===== src/rtl/approx_add_error_monitor.sv =====
// approx_add_error_monitor
//
// Consumes result samples from an approximate adder under test and
// accumulates error statistics over a programmed number of samples. It
// computes the exact sum internally. It reports the error count, the sum of
// absolute errors, the sum of squared errors and the largest absolute error.
// The results are then held until the next run is started.
//
// Parameters
//   WIDTH  operand width; the approximate sum is WIDTH+1 bits
//   CNT_W  width of the sample counter and num_samples
//   ACC_W  width of the sum_abs_err / sum_sq_err accumulators
//
// Ports
//   clk          rising-edge clock
//   rst          asynchronous active-high reset
//   start        begin a run (only honoured in IDLE or DONE)
//   num_samples  samples per run, captured when start is accepted
//   in_valid     sample present on in_a / in_b / in_approx
//   in_ready     sample accepted this cycle when in_valid is also high
//   in_a, in_b   operands presented to the adder under test
//   in_approx    approximate sum produced by the adder under test
//   busy         run in progress (RUN or DRAIN)
//   done         results valid, held until the next accepted start
//   err_count    samples whose error was nonzero
//   sum_abs_err  sum of |exact - approx|, clamps at all-ones
//   sum_sq_err   sum of (exact - approx)^2, clamps at all-ones
//   max_abs_err  largest |exact - approx| seen this run
//   saturated    sticky: an accumulator clamped during this run
module approx_add_error_monitor #(
  parameter int unsigned WIDTH = 16,
  parameter int unsigned CNT_W = 32,
  parameter int unsigned ACC_W = 64
) (
  input  logic               clk,
  input  logic               rst,
  input  logic               start,
  input  logic [CNT_W-1:0]   num_samples,
  input  logic               in_valid,
  output logic               in_ready,
  input  logic [WIDTH-1:0]   in_a,
  input  logic [WIDTH-1:0]   in_b,
  input  logic [WIDTH:0]     in_approx,
  output logic               busy,
  output logic               done,
  output logic [CNT_W-1:0]   err_count,
  output logic [ACC_W-1:0]   sum_abs_err,
  output logic [ACC_W-1:0]   sum_sq_err,
  output logic [WIDTH:0]     max_abs_err,
  output logic               saturated
);

  localparam int unsigned SW     = WIDTH + 1;
  localparam int unsigned PW     = 2 * WIDTH + 2;
  // Accumulator adds are done one bit wider than the wider operand, so the
  // carry shows whether the true sum exceeds the ACC_W range.
  localparam int unsigned AW_ABS = ((ACC_W > SW) ? ACC_W : SW) + 1;
  localparam int unsigned AW_SQ  = ((ACC_W > PW) ? ACC_W : PW) + 1;

  localparam logic [AW_ABS-1:0] ABS_MAX = {{(AW_ABS-ACC_W){1'b0}}, {ACC_W{1'b1}}};
  localparam logic [AW_SQ-1:0]  SQ_MAX  = {{(AW_SQ-ACC_W){1'b0}}, {ACC_W{1'b1}}};

  typedef enum logic [1:0] {
    IDLE,
    RUN,
    DRAIN,
    DONE
  } state_t;

  state_t state, state_nxt;

  logic [CNT_W-1:0] target;
  logic [CNT_W-1:0] accepted;
  logic             start_ok;
  logic             transfer;
  logic             last_xfer;

  // Stage 1 registers
  logic             s1_valid;
  logic [SW-1:0]    s1_abs;
  logic             s1_nz;

  // Stage 1 combinational datapath
  logic [SW-1:0]    exact_c;
  logic [SW-1:0]    abs_c;

  // Stage 2 combinational datapath
  logic [AW_ABS-1:0] abs_sum;
  logic [PW-1:0]     sq_prod;
  logic [AW_SQ-1:0]  sq_sum;
  logic              abs_ovf;
  logic              sq_ovf;

  assign start_ok  = start && ((state == IDLE) || (state == DONE));
  assign transfer  = in_valid && in_ready;
  assign last_xfer = transfer && (accepted == (target - CNT_W'(1)));

  // ---------------------------------------------------------------------
  // Control FSM
  // ---------------------------------------------------------------------
  always_ff @(posedge clk or posedge rst) begin
    if (rst) begin
      state <= IDLE;
    end else begin
      state <= state_nxt;
    end
  end

  always_comb begin
    state_nxt = state;
    in_ready  = 1'b0;
    busy      = 1'b0;
    done      = 1'b0;
    unique case (state)
      IDLE, DONE: begin
        done = (state == DONE);
        if (start) begin
          state_nxt = (num_samples == '0) ? DONE : RUN;
        end
      end
      RUN: begin
        busy     = 1'b1;
        in_ready = (accepted < target);
        if (last_xfer) begin
          state_nxt = DRAIN;
        end
      end
      DRAIN: begin
        // The final sample sits in stage 1 here and reaches stage 2 on this
        // edge, so DONE coincides with its update becoming visible.
        busy      = 1'b1;
        state_nxt = DONE;
      end
      default: state_nxt = IDLE;
    endcase
  end

  // ---------------------------------------------------------------------
  // Sample counters
  // ---------------------------------------------------------------------
  always_ff @(posedge clk or posedge rst) begin
    if (rst) begin
      target   <= '0;
      accepted <= '0;
    end else if (start_ok) begin
      target   <= num_samples;
      accepted <= '0;
    end else if (transfer) begin
      accepted <= accepted + CNT_W'(1);
    end
  end

  // ---------------------------------------------------------------------
  // Stage 1: exact sum and absolute error
  // ---------------------------------------------------------------------
  always_comb begin
    exact_c = {1'b0, in_a} + {1'b0, in_b};
    abs_c   = (exact_c >= in_approx) ? (exact_c - in_approx)
                                     : (in_approx - exact_c);
  end

  always_ff @(posedge clk or posedge rst) begin
    if (rst) begin
      s1_valid <= 1'b0;
      s1_abs   <= '0;
      s1_nz    <= 1'b0;
    end else begin
      s1_valid <= transfer;
      if (transfer) begin
        s1_abs <= abs_c;
        s1_nz  <= (abs_c != '0);
      end
    end
  end

  // ---------------------------------------------------------------------
  // Stage 2: statistic accumulation with saturation
  // ---------------------------------------------------------------------
  always_comb begin
    abs_sum = {{(AW_ABS-ACC_W){1'b0}}, sum_abs_err} + {{(AW_ABS-SW){1'b0}}, s1_abs};
    sq_prod = {{(PW-SW){1'b0}}, s1_abs} * {{(PW-SW){1'b0}}, s1_abs};
    sq_sum  = {{(AW_SQ-ACC_W){1'b0}}, sum_sq_err} + {{(AW_SQ-PW){1'b0}}, sq_prod};
    abs_ovf = (abs_sum > ABS_MAX);
    sq_ovf  = (sq_sum > SQ_MAX);
  end

  always_ff @(posedge clk or posedge rst) begin
    if (rst) begin
      err_count   <= '0;
      sum_abs_err <= '0;
      sum_sq_err  <= '0;
      max_abs_err <= '0;
      saturated   <= 1'b0;
    end else if (start_ok) begin
      err_count   <= '0;
      sum_abs_err <= '0;
      sum_sq_err  <= '0;
      max_abs_err <= '0;
      saturated   <= 1'b0;
    end else if (s1_valid) begin
      err_count   <= err_count + CNT_W'(s1_nz);
      sum_abs_err <= abs_ovf ? '1 : abs_sum[ACC_W-1:0];
      sum_sq_err  <= sq_ovf  ? '1 : sq_sum[ACC_W-1:0];
      if (s1_abs > max_abs_err) begin
        max_abs_err <= s1_abs;
      end
      if (abs_ovf || sq_ovf) begin
        saturated <= 1'b1;
      end
    end
  end

endmodule


===== config.mk =====
export PLATFORM = asap7
export DESIGN_NAME = approx_add_error_monitor
export DESIGN_NICKNAME = d
export VERILOG_FILES = /design/src/rtl/approx_add_error_monitor.sv
export SDC_FILE = /design/constraint.sdc
export NUM_CORES = 2
export LEC_CHECK = 0
export BUFFER_PORTS_ARGS = -buffer_cell BUFx2_ASAP7_75t_R
export CAP_MARGIN = 20
export CORE_MARGIN = 0.75
export CORE_UTILIZATION = 50
export CORNER = WC
export CTS_BUF_LIST = BUFx8_ASAP7_75t_R
export DETAILED_ROUTE_END_ITERATION = 6
export PLACE_DENSITY_LB_ADDON = 0.2
export SYNTH_ARGS = -nofsm -noshare
export SYNTH_HDL_FRONTEND = slang
export SYNTH_SLANG_ARGS = --single-unit

===== constraint.sdc =====
# times in ps, capacitances in fF
create_clock -name clk -period 2060 [get_ports clk]
set_clock_uncertainty 5 [all_clocks]
set_input_delay 0 -clock clk [delete_from_list [all_inputs] [get_ports clk]]
set_output_delay 0 -clock clk [all_outputs]
set_load 5 [all_outputs]

==> results.md <==
- Synthesized area per cell: between 0.1 and 0.15 um^2
- Final period util: 0.820
- First-pass GRT wire length: roughly 15000 um
- Final Max Tran Viols: 0
- Worst-Margin Slew: 278 ps
- Post-synthesis register bit count: 263
- CTS Sinks: around 260
- Bufs on Longest Clock Path: 3
- WS Path Type: reg -> reg
- GRT overflow: 0
- Fin. Hold Viols: 0
- Fmax: 592 MHz
- Dpl hpwl: 7320 um
- Worst path slowest cell: DFFASRHQNx1
- Placed inst area: 432 um^2
- Final ANT Viol Nets: 0
- GP Congestion: 0.589
- Arrival time of the worst setup path: 1773 ps
- Root buf cell: BUFx8
- DIE AREA: 903 um^2
- Max Cap Viol: 0
- Total routed wirelength: around 9500 um
- Top FF cell, synth: DFFASRHQNx1
- Synth Instances: 3293
- Initial Utilization: 0.504
- Share of layout cells above drive strength 1: 0.381
- CP startpoint kind: register
- Worst Setup End Kind: register
- Final setup violation count: 0
- Vias: 30691
- Pre-CTS WS: 367 ps
- Largest net degree at the start of global routing: 94
- Most frequent CP cell: FAx1
- Area Overhead vs Synth: 11.1%
- DR pass1 iterations: 6
- Sequential cell area fraction in the yosys report: 0.245
- Total CTS buffers: 37
- Antenna fix cells: 0
- Setup TNS: 0 ps
- DRC Markers: 0
- Hold Crit Class: in -> reg
- Worst EP required: 2144 ps
- Vias/cell: 7.47
- Crit-path max FO: 30
- Vias in the first global route: 27633
- Drt wl/cell: 2.33 um
- Core Rows: around 110
- Max-Slew Margin vs Limit: 0.133
- IO buf count: approximately 270
- Run status: finished, final reports clean
- Crit path setup slack, layout: 371 ps
- DRT iter0 DRCs: 793
- Ports: ~270
- Final net count: between 4000 and 5000
- Synth async-reset ratio: 1.00
- Unique masters post-synth: 45
- Placeable core area: 808 um^2
- Post-synth design cell area: 407 um^2
- Die Width: 30.0 um
- CTS tree: built
- Max H-tree Level: 2
- Total track usage: 0.127
- RSZ-0062 raised after global routing: false
- Final instance area: approximately 450 um^2
- Yosys warnings: 1
- Clock-pin slew on the worst setup and hold paths: 23 ps
- Slowest stage delay, CP: 176 ps
- Minimum clock period: 1689 ps
- Chip height: approximately 30 um
- Later-pin clock latency in the skew report: approximately 120 ps
==> per-stage QoR <==
stage,instances,util,hold WS (ps)
final,4106,0.560,5.52
after global routing,4106,0.560,0.564
after CTS,4105,0.560,0.00532
after detailed placement,3892,0.534,37.2
after global placement,3892,0.534,36.8
after floorplan,3555,-,9.85
==> cells by family (layout without fill, tap and decap cells) <==
| group | Yosys count | after routing | share of synthesized area |
|---|---|---|---|
| DFF | 263 | 263 | 0.245 |
| xor gates and xnor gates | 334 | 334 | 0.132 |
| other | 1 | 263 | 0.000107 |
| and+or+nand+nor | 979 | 979 | 0.219 |
| AOI/OAI and AO/OA | 647 | 647 | 0.177 |
| adders and majority gates | 306 | 306 | 0.128 |
| buffers and inverters | 763 | 1051 | 0.0990 |
==> critical path, delay by kind of cell (launching register included) <==
family | cells | cell delay [ps]
AO/OA/AOI/OAI | 8 | 433
adder cells (fa/ha/maj) | 9 | 638
buffers and inverters | 4 | 243
flip-flops | 1 | 176
AND/OR/NAND/NOR | 4 | 156
==> final cells by class <==
type / count / area (um^2)
Tie cell: 263 / 11.5
Clock buffer: 49 / 8.57
Tap cell: 263 / 7.67
Inverter: 538 / 23.6
Multi-Input combinational cell: 2266 / 267
Fill cell: 4518 / 356
Clock inverter: 15 / 1.09
Timing Repair Buffer: 449 / 33.2
Sequential cell: 263 / 99.7
==> worst paths after layout <==
path / start / end / slack [ps] / depth (start not counted)
max in group asynchronous: rst / accepted[12] / 1814 / 7
min reg2reg: sum_sq_err[14] / sum_sq_err[14] / 78 / 1
min in group asynchronous: rst / s1_abs[3] / 12 / 6
max: s1_abs[4] / sum_sq_err[59] / 371 / 25
min: start / state[0] / 6 / 4
max reg2reg: s1_abs[4] / sum_sq_err[59] / 371 / 25
==> sequential cells by signal (all words and copies together), names as in the netlist <==
name,flops
saturated,1
state,2
s1_abs,17
s1_valid,1
sum_abs_err,64
sum_sq_err,64
accepted,32
err_count,32
s1_nz,1
target,32
max_abs_err,17
==> Yosys cell counts, types with 108 or more instances <==
cell | instances | area [um^2]
DFFASRHQNx1 | 263 | 99.7
MAJx2 | 139 | 18.2
BUFx2 | 217 | 15.8
FAx1 | 167 | 34.1
OR3x1 | 150 | 13.1
AND2x2 | 126 | 11.0
NAND2x1 | 167 | 14.6
OAI21x1 | 114 | 13.3
AO21x1 | 188 | 16.4
XNOR2x2 | 236 | 37.8
AND3x1 | 108 | 9.45
OR2x2 | 118 | 10.3
NOR2x1 | 154 | 13.5
INVx1 | 538 | 23.5
OA211x2 | 112 | 13.1
==> routing by layer <==
layer | track usage | wire, um | vias up
M1 | - | - | 11228
M2 | 0.320 | 3700 | 17372
M3 | 0.243 | 4490 | 1866
M4 | 0.0407 | 1150 | 221
M5 | 0.0188 | 206 | 4
M6 | 0 | 5 | 0
M7 | 0 | 0 | -
==> layout by cell type, fill, tap and decap left out, types with 13 or more instances in the layout <==
cell type      n
AO32x1        18
OR2x2        118
BUFx2        435
FAx1         167
AND4x1        25
OR4x1         81
AO21x1       186
OA211x2      112
XNOR2x2      236
TIEHIx1      263
OR3x1        150
INVx1        544
MAJx2        139
BUFx8         50
DFFASRHQNx1  263
OR5x1         28
AND2x2       126
XOR2x2        94
AND3x1       108
AOI21x1       33
OA21x2       106
AO221x1       13
NAND2x1      167
NOR2x1       154
OAI21x1      114
==> repair_timing <==
action                    4_1_cts  5_1_grt
hold buffers                  149        1
setup buffers                   0        0
hold endpoints to repair       92        1
Power is not shown: default switching activity piles up to over one toggle a cycle in this logic, so the estimate is an artifact.
